File: src/rtl/lsu_bus_bridge.sv
// Load/store bridge between the core control unit and a single-outstanding req/ack data bus.
// Handles byte-lane steering, load extension, misalignment rejection and ack timeout.
module lsu_bus_bridge #(
  parameter int ADDR_W  = 32,
  parameter int DATA_W  = 32,
  parameter int TIMEOUT = 255
) (
  input  logic              clk,
  input  logic              rstn,
  input  logic              rmem,
  input  logic              wmem,
  input  logic [1:0]        mem_type,
  input  logic              mem_sign,
  input  logic [ADDR_W-1:0] addr,
  input  logic [DATA_W-1:0] wdata,
  output logic [DATA_W-1:0] rdata,
  output logic              hold,
  output logic              misalign,
  output logic              bus_fault,
  output logic              bus_req,
  output logic              bus_we,
  output logic [ADDR_W-1:0] bus_addr,
  output logic [DATA_W-1:0] bus_wdata,
  output logic [3:0]        bus_be,
  input  logic              bus_ack,
  input  logic [DATA_W-1:0] bus_rdata,
  input  logic              bus_err
);

  typedef enum logic [1:0] {
    S_IDLE = 2'd0,
    S_REQ  = 2'd1,
    S_DONE = 2'd2
  } state_t;

  // Last REQ cycle index before the access is abandoned.
  localparam logic [7:0] TO_LAST = 8'(TIMEOUT - 1);

  function automatic logic [3:0] lane_be(input logic [1:0] mt, input logic [1:0] lo);
    case (mt)
      2'b00:   lane_be = 4'b0001 << lo;
      2'b01:   lane_be = lo[1] ? 4'b1100 : 4'b0011;
      default: lane_be = 4'b1111;
    endcase
  endfunction

  function automatic logic [31:0] lane_wdata(input logic [1:0] mt, input logic [31:0] wd);
    case (mt)
      2'b00:   lane_wdata = {4{wd[7:0]}};
      2'b01:   lane_wdata = {2{wd[15:0]}};
      default: lane_wdata = wd;
    endcase
  endfunction

  function automatic logic [31:0] load_ext(input logic [1:0] mt, input logic uns,
                                           input logic [1:0] lo, input logic [31:0] rd);
    logic [7:0]  b;
    logic [15:0] h;
    b = rd[{lo, 3'b000} +: 8];
    h = rd[{lo[1], 4'b0000} +: 16];
    case (mt)
      2'b00:   load_ext = {{24{~uns & b[7]}}, b};
      2'b01:   load_ext = {{16{~uns & h[15]}}, h};
      default: load_ext = rd;
    endcase
  endfunction

  state_t              state_q, state_d;
  logic [1:0]          type_q, type_d;
  logic                sign_q, sign_d;
  logic                we_q, we_d;
  logic [1:0]          lo_q, lo_d;
  logic [7:0]          cnt_q, cnt_d;
  logic [DATA_W-1:0]   rdata_q, rdata_d;
  logic                misalign_q, misalign_d;
  logic                fault_q, fault_d;
  logic                bus_req_q, bus_req_d;
  logic                bus_we_q, bus_we_d;
  logic [ADDR_W-1:0]   bus_addr_q, bus_addr_d;
  logic [DATA_W-1:0]   bus_wdata_q, bus_wdata_d;
  logic [3:0]          bus_be_q, bus_be_d;
  logic                req_s;
  logic                aligned_s;

  assign req_s = rmem | wmem;

  always_comb begin
    case (mem_type)
      2'b00:   aligned_s = 1'b1;
      2'b01:   aligned_s = ~addr[0];
      default: aligned_s = (addr[1:0] == 2'b00);
    endcase
  end

  // hold must reach control in the same cycle the request is presented.
  assign hold = ((state_q == S_IDLE) & req_s & aligned_s) | (state_q == S_REQ);

  // Next-state, capture and completion logic.
  always_comb begin
    state_d     = state_q;
    type_d      = type_q;
    sign_d      = sign_q;
    we_d        = we_q;
    lo_d        = lo_q;
    cnt_d       = cnt_q;
    rdata_d     = rdata_q;
    misalign_d  = 1'b0;
    fault_d     = 1'b0;
    bus_req_d   = bus_req_q;
    bus_we_d    = bus_we_q;
    bus_addr_d  = bus_addr_q;
    bus_wdata_d = bus_wdata_q;
    bus_be_d    = bus_be_q;
    case (state_q)
      S_IDLE: begin
        if (req_s) begin
          if (aligned_s) begin
            state_d     = S_REQ;
            type_d      = mem_type;
            sign_d      = mem_sign;
            we_d        = wmem;
            lo_d        = addr[1:0];
            cnt_d       = 8'd0;
            bus_req_d   = 1'b1;
            bus_we_d    = wmem;
            bus_addr_d  = {addr[ADDR_W-1:2], 2'b00};
            bus_be_d    = lane_be(mem_type, addr[1:0]);
            bus_wdata_d = wmem ? lane_wdata(mem_type, wdata) : {DATA_W{1'b0}};
          end else begin
            misalign_d = 1'b1;
          end
        end else begin
          state_d = S_IDLE;
        end
      end
      S_REQ: begin
        cnt_d = cnt_q + 8'd1;
        if (bus_err) begin
          fault_d   = 1'b1;
          rdata_d   = {DATA_W{1'b0}};
          bus_req_d = 1'b0;
          state_d   = S_DONE;
        end else if (bus_ack) begin
          if (!we_q) begin
            rdata_d = load_ext(type_q, sign_q, lo_q, bus_rdata);
          end else begin
            rdata_d = rdata_q;
          end
          bus_req_d = 1'b0;
          state_d   = S_DONE;
        end else if (cnt_q == TO_LAST) begin
          fault_d   = 1'b1;
          rdata_d   = {DATA_W{1'b0}};
          bus_req_d = 1'b0;
          state_d   = S_DONE;
        end else begin
          state_d = S_REQ;
        end
      end
      S_DONE: begin
        state_d = S_IDLE;
      end
      default: begin
        state_d   = S_IDLE;
        bus_req_d = 1'b0;
      end
    endcase
  end

  // State and output registers.
  always_ff @(posedge clk or negedge rstn) begin
    if (!rstn) begin
      state_q     <= S_IDLE;
      type_q      <= 2'b00;
      sign_q      <= 1'b0;
      we_q        <= 1'b0;
      lo_q        <= 2'b00;
      cnt_q       <= 8'd0;
      rdata_q     <= {DATA_W{1'b0}};
      misalign_q  <= 1'b0;
      fault_q     <= 1'b0;
      bus_req_q   <= 1'b0;
      bus_we_q    <= 1'b0;
      bus_addr_q  <= {ADDR_W{1'b0}};
      bus_wdata_q <= {DATA_W{1'b0}};
      bus_be_q    <= 4'b0000;
    end else begin
      state_q     <= state_d;
      type_q      <= type_d;
      sign_q      <= sign_d;
      we_q        <= we_d;
      lo_q        <= lo_d;
      cnt_q       <= cnt_d;
      rdata_q     <= rdata_d;
      misalign_q  <= misalign_d;
      fault_q     <= fault_d;
      bus_req_q   <= bus_req_d;
      bus_we_q    <= bus_we_d;
      bus_addr_q  <= bus_addr_d;
      bus_wdata_q <= bus_wdata_d;
      bus_be_q    <= bus_be_d;
    end
  end

  assign rdata     = rdata_q;
  assign misalign  = misalign_q;
  assign bus_fault = fault_q;
  assign bus_req   = bus_req_q;
  assign bus_we    = bus_we_q;
  assign bus_addr  = bus_addr_q;
  assign bus_wdata = bus_wdata_q;
  assign bus_be    = bus_be_q;

endmodule

File: config.mk
export PLATFORM = asap7
export DESIGN_NAME = lsu_bus_bridge
export DESIGN_NICKNAME = d
export VERILOG_FILES = /design/src/rtl/lsu_bus_bridge.sv
export SDC_FILE = /design/constraint.sdc
export NUM_CORES = 1
export LEC_CHECK = 0
export BUFFER_PORTS_ARGS = -buffer_cell BUFx3_ASAP7_75t_R
export CELL_PAD_IN_SITES_DETAIL_PLACEMENT = 2
export CELL_PAD_IN_SITES_GLOBAL_PLACEMENT = 2
export CORE_MARGIN = 1.2
export CORE_UTILIZATION = 36
export CORNER = TC
export DETAILED_ROUTE_END_ITERATION = 8
export PLACE_DENSITY_LB_ADDON = 0.05
export SETUP_SLACK_MARGIN = 50.0
export SYNTH_ARGS = -nofsm -noshare
export SYNTH_HDL_FRONTEND = slang
export SYNTH_SLANG_ARGS = --single-unit
File: constraint.sdc
# times in ps, capacitances in fF
create_clock -name clk -period 657 [get_ports clk]
set_input_delay 32.85 -clock clk [delete_from_list [all_inputs] [get_ports clk]]
set_output_delay 32.85 -clock clk [all_outputs]
set_load 2 [all_outputs]
# Yosys cells after proc, flatten, opt, wreduce, memory -nomap -nowiden
# Cells that the tools add are included.
# Widths: inputs -> output; s select.
# totals
out_inout_bits,105
register_bits,117
in_bits,105
# op_classes
muxes,32
shift,3
reduce_logical,10
add_sub_neg,1
eq_ne,10
bitwise,9
# op_table
op,count
$mux 32,5
$pmux 32 s2,2
$shiftx 32x6->16,1
$shiftx 32x6->8,1
$mux 8,2
$pmux 8 s2,1
$mux 1,12
$mux 2,5
$reduce_and 3->1,3
$add 8x1->8 const B,1
$eq 8x8->1 const B,1
$logic_not 2->1,4
$pmux 4 s2,1
$eq 2x1->1 const B,3
$ne 3x3->1 const B,2
$and 1x1->1,4
$mux 4,1
$ne 2x2->1 const B,2
$ne 4x3->1 const B,1
$pmux 2 s2,1
$reduce_and 4->1,1
$shl 1x2->4 const A,1
$not 1->1,3
$pmux 1 s3,1
5 further kinds,6

# Longest topological paths before layout
# Gate-level depths: netlist (run 1).
# depth
word_depth,6
depth_mapped,8

# Least setup slack after synthesis (run 1)
# OpenSTA, ideal clock, no wires.
# synth_timing
path_kind,reg-to-reg
startpoint,reg cnt_q[2]
endpoint,"reg rdata_q[3], in the netlist rdata[3]"
arrival_time_ps,289.7
stages_incl_launch_ff,7
setup_time_ps,8.4
slack_ps,358.9
required_time_ps,648.6
synth_period_minus_slack_ps,298.1
path_buffers,1
cell_sequence,DFFASRHQNx1 -> OR4x1 -> OR5x1 -> AND3x2 -> OR3x2 -> BUFx3 -> AO22x2
# synth_via
elab_chain_len,3
# synth_lines
item,line_no,rtl
from (decl),73,"logic [7:0] cnt_q, cnt_d;"
from (signal assigned),193,cnt_q <= cnt_d;
$eq 8x8->1,151,end else if (cnt_q == TO_LAST) begin
$reduce_bool 3->1 (no line),n/a,
$reduce_and 3->1 (no line),n/a,
to (signal assigned),179,rdata_q <= {DATA_W{1'b0}};
to (signal assigned),194,rdata_q <= rdata_d;
to (decl),74,"logic [DATA_W-1:0] rdata_q, rdata_d;"
# No other way between the ends.
# A chain may end at the register's enable or synchronous reset.

# Final worst setup path (run 1)
# layout_timing
startpoint,reg lo_q[1]
endpoint,"reg rdata_q[15], in the netlist rdata[15]"
# layout_via
elab_chain_len,6
# layout_lines
item,line_no,rtl
from (decl),72,"logic [1:0] lo_q, lo_d;"
from (signal assigned),192,lo_q <= lo_d;
$shiftx 32x6->8,59,"b = rd[{lo, 3'b000} +: 8];"
$and 1x1->1,62,"2'b00: load_ext = {{24{~uns & b[7]}}, b};"
$pmux 32 s2 (*),61,case (mt)
$mux 32 (*),144,if (!we_q) begin
$mux 32 (*),143,end else if (bus_ack) begin
$mux 32 (*),138,if (bus_err) begin
# Mark *: on every way between the ends. The rest lies on a longest branch, timed or not. The select of a mux whose other input is x is not followed.

==> results of run 1 <==
Yosys cell counts, types with 3 or more instances:
cell / number
BUFx2: 35
AND3x1: 8
OR3x1: 20
OAI21x1: 7
OA211x2: 8
NOR2x1: 4
AO21x1: 97
OR2x2: 20
AND4x1: 4
AO32x1: 20
AO222x2: 7
BUFx3: 3
NAND2x1: 4
DFFASRHQNx1: 117
AND2x2: 92
AOI21x1: 3
INVx1: 116
OA21x2: 17
AO221x1: 4
AO22x1: 32
AO22x2: 14
path summary, 6_finish.rpt:
path,end,depth (start not counted),from
max,rdata[15],5,lo_q[1]
min,bus_addr[15],4,addr[15]
max reg2reg,rdata[15],5,lo_q[1]
min reg2reg,bus_be[0],1,bus_be[0]
max in group asynchronous,bus_be[2],4,rstn
min in group asynchronous,cnt_q[5],3,rstn
area by class of cell:
class | instances | area (µm²)
tie | 119 | 5.205
tap | 114 | 3.324
fill | 1756 | 113.0
clock buffer | 21 | 4.155
sequential | 117 | 44.35
multi-input combinational | 369 | 37.00
clock inverter | 11 | 1.473
inverter | 116 | 5.074
timing repair buffer | 345 | 28.21
metrics by stage:
step	cells	cell area (µm²)	total power, mW	hold WS, ps
3_5_place_dp	1045	113.3	0.7271	57.96
4_1_cts	1194	127.5	0.9829	0.1094
2_1_floorplan	761	94.74	0.5791	11.69
3_3_place_gp	1045	113.3	0.7185	57.79
5_1_grt	1212	128.8	1.019	-0.4801
6_report	1212	128.8	0.9857	3.462
repair_timing:
action / 4_1_cts / 5_1_grt
endpoints found under the setup margin: 0 / 0
hold endpoints to repair: 166 / 23
hold buffers: 117 / 18
worst reg2reg max path, delay by kind of cell, from the launching register on:
| kind | cells | stage delay, ps |
|---|---|---|
| buf+inv | 1 | 72 |
| flops | 1 | 94 |
| compound gates | 4 | 204 |
layer usage:
metal | routed length [µm] | vias to the layer above | GRT usage
M7 | 0 | - | 0
M6 | 0 | 0 | 0
M5 | 137 | 0 | 0.03258
M4 | 306 | 139 | 0.03767
M3 | 1571 | 552 | 0.2353
M2 | 1095 | 4573 | 0.2327
M1 | - | 2929 | -
power by group through the flow:
stage / registers (mW) / clock network [mW] / logic, mW
after floorplan: 0.295 / 0 / 0.284
after global placement: 0.305 / 0 / 0.413
after detailed placement: 0.307 / 0 / 0.420
after CTS: 0.304 / 0.243 / 0.436
after global routing: 0.308 / 0.250 / 0.461
final: 0.304 / 0.242 / 0.440
flip-flops by register name, indices dropped and copies added (netlist names):
name       flops
bus_wdata     32
rdata         32
bus_addr      30
cnt_q          8
bus_be         4
lo_q           2
state_q        2
type_q         2
bus_fault      1
bus_req        1
bus_we         1
misalign       1
sign_q         1
cell families (layout without fill, tap and decap cells):
| logic type | Yosys count | in the layout | share of synthesized area |
|---|---|---|---|
| other cells | 2 | 119 | 0.0009761 |
| simple gates | 160 | 160 | 0.1596 |
| compound gates | 209 | 209 | 0.2533 |
| flops | 117 | 117 | 0.4949 |
| buf+inv | 156 | 493 | 0.09126 |
==> summary.txt, run 1 <==
Status
  – Outcome: finished, final reports clean

STA
  – Worst setup margin: roughly 270 ps
  – RSZ-0062 raised after global routing: false
  – # setup viols final: 0
  – Final setup TNS: 0 ps
  – Clock skew: 5.483 ps
  – Final Hold Vio Count: 0
  – Max Fclk: ~2.6 GHz
  – Final period util: 0.5902
  – Shortest period the worst path allows: 387.8 ps
  – Max-slew headroom: 0.1994
  – Least-Margin Pin Slew: 256.2 ps
  – Max-slew violation count: 0

Pwr
  – Switch share: 0.3600
  – Sw power: 0.3548 mW
  – Combinational share of power: 0.446
  – Internal power: 0.6308 mW
  – Worst VDD drop: between 2000 and 2500 µV
  – Seq pwr share: 0.309
  – Clock share of power: 0.245
  – P_leak: 98.40 nW
  – Cell Pwr Density: 7653 nW/µm²

Global routing
  – GRT overflow: 0
  – Largest net degree at the start of global routing: 72
  – Vias in the first global route: 8116
  – First-pass GRT wire length: ~4600 µm
  – Aggregate global-route resource usage: 0.1104

Final layout
  – Most common cell after layout, fill and taps aside: BUFx3
  – Core Util, Final: 0.5326
  – Layout area overhead: 43.71%
  – Antenna cells: 0
  – Layout Nets: ~1200
  – Share of cells above drive strength 1: 0.4900
  – Commonest cells after routing, fill and taps aside: 210 x BUFx3, 135 x BUFx2, 117 x DFFASRHQNx1, 117 x TIEHIx1, 116 x INVx1

Drt
  – Avg WL per Cell: 2.566 µm
  – Number of iterations in the first detailed-routing pass: 4
  – Vias: about 8200
  – 1st-iter DRT viols: 129
  – Post-route ant nets: 0
  – Post-route DRC violation count: 0
  – Vias per cell: 6.760
  – DRT Wirelength: 3110 µm

Synthesis
  – Synth Instances: 644
  – Yosys cell types: 30
  – Top-area cell type share of the netlist area: 0.4949
  – Top cells by area, synth: DFFASRHQNx1 49%, AO21x1 9.5%, AND2x2 9.0%
  – Sequential share of the synthesized area: 0.4949
  – Seq cells post-synth: 117
  – Syn. warnings: 1
  – Syn Area/Cell: 0.1392 µm²
  – Top FF cell, synth: DFFASRHQNx1
  – Asr flop ratio synth: 1.000
  – Area leader, netlist: DFFASRHQNx1
  – Mapped cell area: 89.62 µm²

Floorplan
  – Starting Density: 0.3706
  – Row count: 57
  – Core box area: 241.8 µm²
  – Ports: 210
  – Die extent in y: 18.18 µm
  – DIE AREA: 330.4 µm²
  – Die width: around 18 µm

Clock tree
  – # Post-CTS Setup Buffers: 0
  – Root buffer cell: BUFx4
  – Worst skew pair latency: about 84 ps
  – CTS tree: done
  – Reg clk slew, reported paths: 16 ps
  – Longest Clk Path Bufs: 2
  – Gates resized, CTS repair: 0
  – CTS Buf Count: 17
  – Clock sink total: around 120
  – H-tree levels: 4

Placed design
  – Gpl congestion: 0.5406
  – Post-place setup slack: 273.4 ps
  – I/O Buffers: 207
  – DP HPWL: 2008 µm

Setup path
  – Register-to-Register Setup Slack: 269 ps
  – CP Capture Type: register
  – Worst-path fanout max: 18
  – Startpoint type of the worst setup path: register
  – WP buf/inv: 1
  – CP arrival: 453 ps
  – CP delay by family, top: compound AO/OA/AOI/OAI gates
  – Type of the worst setup path: register to register
  – Cells along the critical path: INVx1 > AO21x1 > AO32x1 > AO221x1 > AO32x1
  – CP required: approximately 720 ps
  – CP max-delay cell: DFFASRHQNx1
  – Crit-path max cell delay: 94 ps
  – CP dominant cell by count: AO32x1

Run
  – MaxCap Viol Count: 0

Min path
  – Worst hold path class: input port to register
Note: power is estimated with default switching activity, not from simulation.
==> run 2: changes to the inputs <==
--- a/config.mk
+++ b/config.mk
@@ -9,7 +9,7 @@
 export CELL_PAD_IN_SITES_DETAIL_PLACEMENT = 2
 export CELL_PAD_IN_SITES_GLOBAL_PLACEMENT = 2
 export CORE_MARGIN = 1.2
-export CORE_UTILIZATION = 36
+export CORE_UTILIZATION = 34
 export CORNER = TC
 export DETAILED_ROUTE_END_ITERATION = 8
 export PLACE_DENSITY_LB_ADDON = 0.05
==> constraint.sdc (replaced) <==
# times in ps, capacitances in fF
create_clock -name clk -period 380 [get_ports clk]
set_input_delay 19 -clock clk [delete_from_list [all_inputs] [get_ports clk]]
set_output_delay 19 -clock clk [all_outputs]
set_load 2 [all_outputs]
==> summary.txt, run 2 (synthesized netlist as in run 1, its figures left out) <==
Floorplan
  – Starting Density: 0.3484
  – Die extent in y: 18.64 µm
  – Core box area: 257.2 µm²
  – Row count: 59
  – DIE AREA: 347.3 µm²
  – Die width: 18.64 µm
  – Ports: 210

STA
  – # setup viols final: 0
  – Final period util: 0.8547
  – Max-slew headroom: 0.3850
  – Shortest period the worst path allows: 324.8 ps
  – Worst setup margin: approximately 55 ps
  – Worst hold slack: 1.459 ps
  – Least-Margin Pin Slew: 196.8 ps
  – Clock skew: 5.590 ps
  – Max Fclk: between 3 and 4 GHz
  – RSZ-0062 raised after global routing: false
  – Final setup TNS: 0 ps
  – Final Hold Vio Count: 0
  – Max-slew violation count: 0

Global routing
  – Vias in the first global route: 8558
  – First-pass GRT wire length: 4817 µm
  – GRT overflow: 0
  – Aggregate global-route resource usage: 0.1102
  – Largest net degree at the start of global routing: 79

Drt
  – Avg WL per Cell: about 2.5 µm
  – Post-route ant nets: 0
  – Post-route DRC violation count: 0
  – Vias per cell: around 6.7
  – DRT Wirelength: 3274 µm
  – Vias: 8615
  – Number of iterations in the first detailed-routing pass: 3
  – 1st-iter DRT viols: 177

Setup path
  – CP Capture Type: register
  – Worst-path fanout max: 32
  – CP arrival: 400 ps
  – CP required: about 460 ps
  – Type of the worst setup path: register to register
  – Startpoint type of the worst setup path: register

Final layout
  – Layout area overhead: 50.45%
  – Antenna cells: 0
  – Post-route cell area: 134.8 µm²
  – Share of cells above drive strength 1: 0.5251
  – Most common cell after layout, fill and taps aside: BUFx3
  – Commonest cells after routing, fill and taps aside: 219 x BUFx3, 205 x BUFx2, 117 x DFFASRHQNx1, 117 x TIEHIx1, 116 x INVx1
  – Final non-filler cell total: 1295
  – Layout Nets: 1269

Placed design
  – Post-place setup slack: 47.49 ps
  – I/O Buffers: 207
  – Placed cell area: 114.5 µm²
  – Placed cell count: ~1100
  – DP HPWL: a little over 2000 µm
  – Gpl congestion: about 0.54

Clock tree
  – CTS Buf Count: 17
  – Root buffer cell: BUFx4
  – Reg clk slew, reported paths: roughly 15 ps
  – Longest Clk Path Bufs: 2
  – Worst skew pair latency: 83 ps
  – CTS tree: done
  – H-tree levels: 4
  – Clock sink total: 117

Run
  – MaxCap Viol Count: 0

Pwr
  – Worst VDD drop: 4767 µV
  – P_leak: 105.7 nW
  – Cell Pwr Density: 12960 nW/µm²

Min path
  – Worst hold path class: input port to async pin

Status
  – Outcome: finished, final reports clean
-- run 2: changes by cell type in the layout (fill, tap and decap cells not counted) --
cell / delta
BUFx2: +70
BUFx3: +9
INVx5: -5
BUFx10: +3
BUFx6f: +2
CKINVDCx5p33: -2
INVx3: +2
AO32x1: -1
AO32x2: +1
BUFx8: +1
INVx4: -1
OR3x2: -1
OR3x4: +1
-- run 2: final cells by class --
| class | instances | area, µm² |
|---|---|---|
| Fill cell | 1862 | 122.4 |
| Sequential cell | 117 | 44.35 |
| Multi-Input combinational cell | 369 | 37.05 |
| Timing Repair Buffer | 424 | 34.38 |
| Tie cell | 119 | 5.205 |
| Inverter | 116 | 5.074 |
| Clock buffer | 27 | 4.957 |
| Tap cell | 118 | 3.441 |
| Clock inverter | 5 | 0.3791 |
-- run 2: critical path: stages (launching register included) --
cell         delay, ps
DFFASRHQNx1         69
OR4x1               42
OR5x1               52
AND3x2              27
OR3x4               72
AO32x1              48
-- run 2: worst paths after layout --
check / from / to / slack [ps] / cells past startpoint
max in group asynchronous: rstn / bus_addr[28] / 295 / 5
min reg2reg: bus_be[0] / bus_be[0] / 60 / 1
max: cnt_q[4] / rdata[10] / 55 / 5
max reg2reg: cnt_q[4] / rdata[10] / 55 / 5
min: rstn / rdata[4] / 1 / 5
min in group clk: wdata[25] / bus_wdata[25] / 3 / 4
-- run 2: timing repair --
item,CTS,global route
hold buffers,193,9
endpoints found under the hold margin,147,9
setup endpoints to repair,18,19
gates resized for setup,1,1
setup buffers,0,3
-- run 2: power breakdown --
part	switching [mW]	internal, mW
combinational	0.397	0.412
clock	0.156	0.268
sequential	0.0514	0.463
-- run 2: stage by stage --
step | util | total power, mW
floorplan | - | 1.001
global placement | 0.4450 | 1.251
detailed placement | 0.4450 | 1.265
CTS | 0.5206 | 1.737
global route | 0.5242 | 1.807
finish | 0.5242 | 1.747
-- run 2: metal layers --
layer / routed length (µm) / part of all wire / GRT usage
M3: 1700 / 0.52 / 0.2421
M6: 0 / 0 / 0
M4: 307 / 0.094 / 0.03962
M7: 0 / 0 / 0
M5: 121 / 0.037 / 0.02876
M2: 1144 / 0.35 / 0.2250
==> run 3: changes to the inputs <==
--- a/config.mk
+++ b/config.mk
@@ -6,10 +6,10 @@
 export NUM_CORES = 1
 export LEC_CHECK = 0
 export BUFFER_PORTS_ARGS = -buffer_cell BUFx3_ASAP7_75t_R
-export CELL_PAD_IN_SITES_DETAIL_PLACEMENT = 2
-export CELL_PAD_IN_SITES_GLOBAL_PLACEMENT = 2
+export CELL_PAD_IN_SITES_DETAIL_PLACEMENT = 0
+export CELL_PAD_IN_SITES_GLOBAL_PLACEMENT = 1
 export CORE_MARGIN = 1.2
-export CORE_UTILIZATION = 34
+export CORE_UTILIZATION = 44
 export CORNER = TC
 export DETAILED_ROUTE_END_ITERATION = 8
 export PLACE_DENSITY_LB_ADDON = 0.05
==> constraint.sdc (replaced) <==
# times in ps, capacitances in fF
create_clock -name clk -period 375 [get_ports clk]
set_input_delay 18.75 -clock clk [delete_from_list [all_inputs] [get_ports clk]]
set_output_delay 18.75 -clock clk [all_outputs]
set_load 2 [all_outputs]
==> summary.txt, run 3 (synthesized netlist as in run 1, its figures left out) <==
Status
  – Outcome: finished, final reports clean

Final layout
  – Layout Nets: 1274
  – Core Util, Final: 0.6755
  – Multi-input gate area: 37.14 µm²
  – Final non-filler cell total: 1286
  – Fillers: around 1100
  – Register Area: 44.35 µm²
  – Layout area overhead: 50.29%
  – Antenna cells: 0
  – Most common cell after layout, fill and taps aside: BUFx3
  – Post-route cell area: ~130 µm²
  – Share of cells above drive strength 1: 0.5271
  – Commonest cells after routing, fill and taps aside: 222 x BUFx3, 202 x BUFx2, 117 x DFFASRHQNx1, 117 x TIEHIx1, 115 x INVx1

Global routing
  – Largest net degree at the start of global routing: between 70 and 80
  – GRT overflow: 0
  – Vias in the first global route: 8107
  – First-pass GRT wire length: 4017 µm
  – Aggregate global-route resource usage: 0.1110

STA
  – Final period util: 0.8475
  – # setup viols final: 0
  – Least-Margin Pin Slew: 130.5 ps
  – Final Hold Vio Count: 0
  – Worst setup margin: between 50 and 60 ps
  – Shortest period the worst path allows: 317.8 ps
  – Clock skew: 4.966 ps
  – Max-slew headroom: 0.5922
  – Final setup TNS: 0 ps
  – Worst hold slack: 3.231 ps
  – Max Fclk: 3.147 GHz
  – RSZ-0062 raised after global routing: false
  – Max-slew violation count: 0

Floorplan
  – DIE AREA: 277.9 µm²
  – Row count: 52
  – Die width: 16.67 µm
  – Die extent in y: 16.67 µm
  – Starting Density: 0.4495
  – Core box area: around 200 µm²
  – Ports: 210

Drt
  – Vias: 8336
  – Post-route DRC violation count: 0
  – M4 wire len: 313 µm
  – WL M3: 1211 µm
  – Number of iterations in the first detailed-routing pass: 4
  – Avg WL per Cell: around 2.0 µm
  – DRT Wirelength: 2569 µm
  – Post-route ant nets: 0
  – Vias per cell: 6.482
  – M2 wire length: 917 µm
  – 1st-iter DRT viols: 152

Min path
  – HP Start: addr[0]
  – Worst Hold Path EP: misalign
  – Worst hold path class: input port to register
  – Worst Hold Depth: 4

Pwr
  – P_leak: 105.9 nW
  – Cell Pwr Density: ~13000 nW/µm²
  – Seq pwr share: 0.296
  – Combinational share of power: 0.466
  – Sw power: a little over 0.6 mW
  – Worst VDD drop: 4883 µV
  – Switch share: 0.3500
  – Clock share of power: 0.238
  – Internal power: between 1 and 1.5 mW
  – Tot Pwr: 1.734 mW

Clock tree
  – H-tree levels: 4
  – CTS Buf Count: 17
  – Longest Clk Path Bufs: 2
  – Reg clk slew, reported paths: 15 ps
  – Root buffer cell: BUFx4
  – CTS tree: done
  – Worst skew pair latency: 83 ps
  – Clock sink total: approximately 120

Placed design
  – Post-place setup slack: 39.06 ps
  – DP HPWL: around 1800 µm
  – Placed cell count: 1046
  – I/O Buffers: 207
  – Gpl congestion: about 0.57
  – Placed cell area: roughly 110 µm²

Setup path
  – Critical R2R Capture: rdata[25]
  – WP buf/inv: 2
  – Cells along the critical path: BUFx3 > AND2x2 > AO21x1 > AO32x1 > BUFx3 > OR3x1 > AO32x1
  – Worst reg2reg path depth: 7
  – CP required: approximately 450 ps
  – Worst-path fanout max: 12
  – Register-to-Register Setup Slack: 57 ps
  – Crit-path max cell delay: around 75 ps
  – CP arrival: 392 ps
  – Type of the worst setup path: register to register
  – CP delay by family, top: compound AO/OA/AOI/OAI gates
  – CP Capture Type: register
  – CP max-delay cell: DFFASRHQNx1
  – R2R Path Start: lo_q[1]
  – Startpoint type of the worst setup path: register

Run
  – MaxCap Viol Count: 0
==> run 3: changes by cell type in the layout (fill, tap and decap cells not counted), sizes merged <==
| cell | delta |
|---|---|
| BUF | -3 |
| INV | +7 |
| OR3 | +1 |
==> run 3: timing repair <==
item / CTS / global route
hold endpoints to repair: 169 / 5
pin swaps: 0 / 1
hold buffers: 198 / 5
setup endpoints to repair: 32 / 29
setup buffers: 1 / 3
cloned: 0 / 1
==> run 3: area by class of cell <==
type                    count  area share
clock buffers              20     0.02955
clock inverters            12    0.008443
inverters                 116     0.03778
multi-input cells         370      0.2757
flip-flops and latches    117      0.3293
well taps                 104     0.02252
tie cells                 119     0.03864
repair buffers            428      0.2581
==> run 3: tightest hold or removal path, cell delays in order <==
cell and delay (ps):
BUFx2 15, BUFx3 20, AO21x1 25, AND4x1 20
==> run 3: how the worst max path moves through the flow <==
stage / from / endpoint / slack (ps) / cells after the start
finish: lo_q[1] / rdata[25] / 57 / 7
floorplan: cnt_q[2] / rdata[3] / 77 / 6
global route: lo_q[1] / rdata[25] / 52 / 7
detailed placement: cnt_q[2] / rdata[11] / 39 / 5
CTS: cnt_q[3] / rdata[11] / 51 / 5
global placement: cnt_q[2] / rdata[11] / 42 / 5
==> run 3: power groups by stage <==
| stage | Clock (mW) | Sequential (mW) | Combinational [mW] |
|---|---|---|---|
| floorplan | 0 | 0.517 | 0.498 |
| global placement | 0 | 0.521 | 0.742 |
| detailed placement | 0 | 0.523 | 0.747 |
| CTS | 0.417 | 0.515 | 0.801 |
| global route | 0.429 | 0.519 | 0.846 |
| finish | 0.413 | 0.513 | 0.808 |
==> run 3: layer usage <==
metal	share of wire	up-vias	GRT usage
M7	0	-	0
M6	0	0	0
M5	0.049	0	0.03810
M4	0.12	134	0.04386
M3	0.47	648	0.2200
M2	0.36	4455	0.2428
M1	-	3099	-
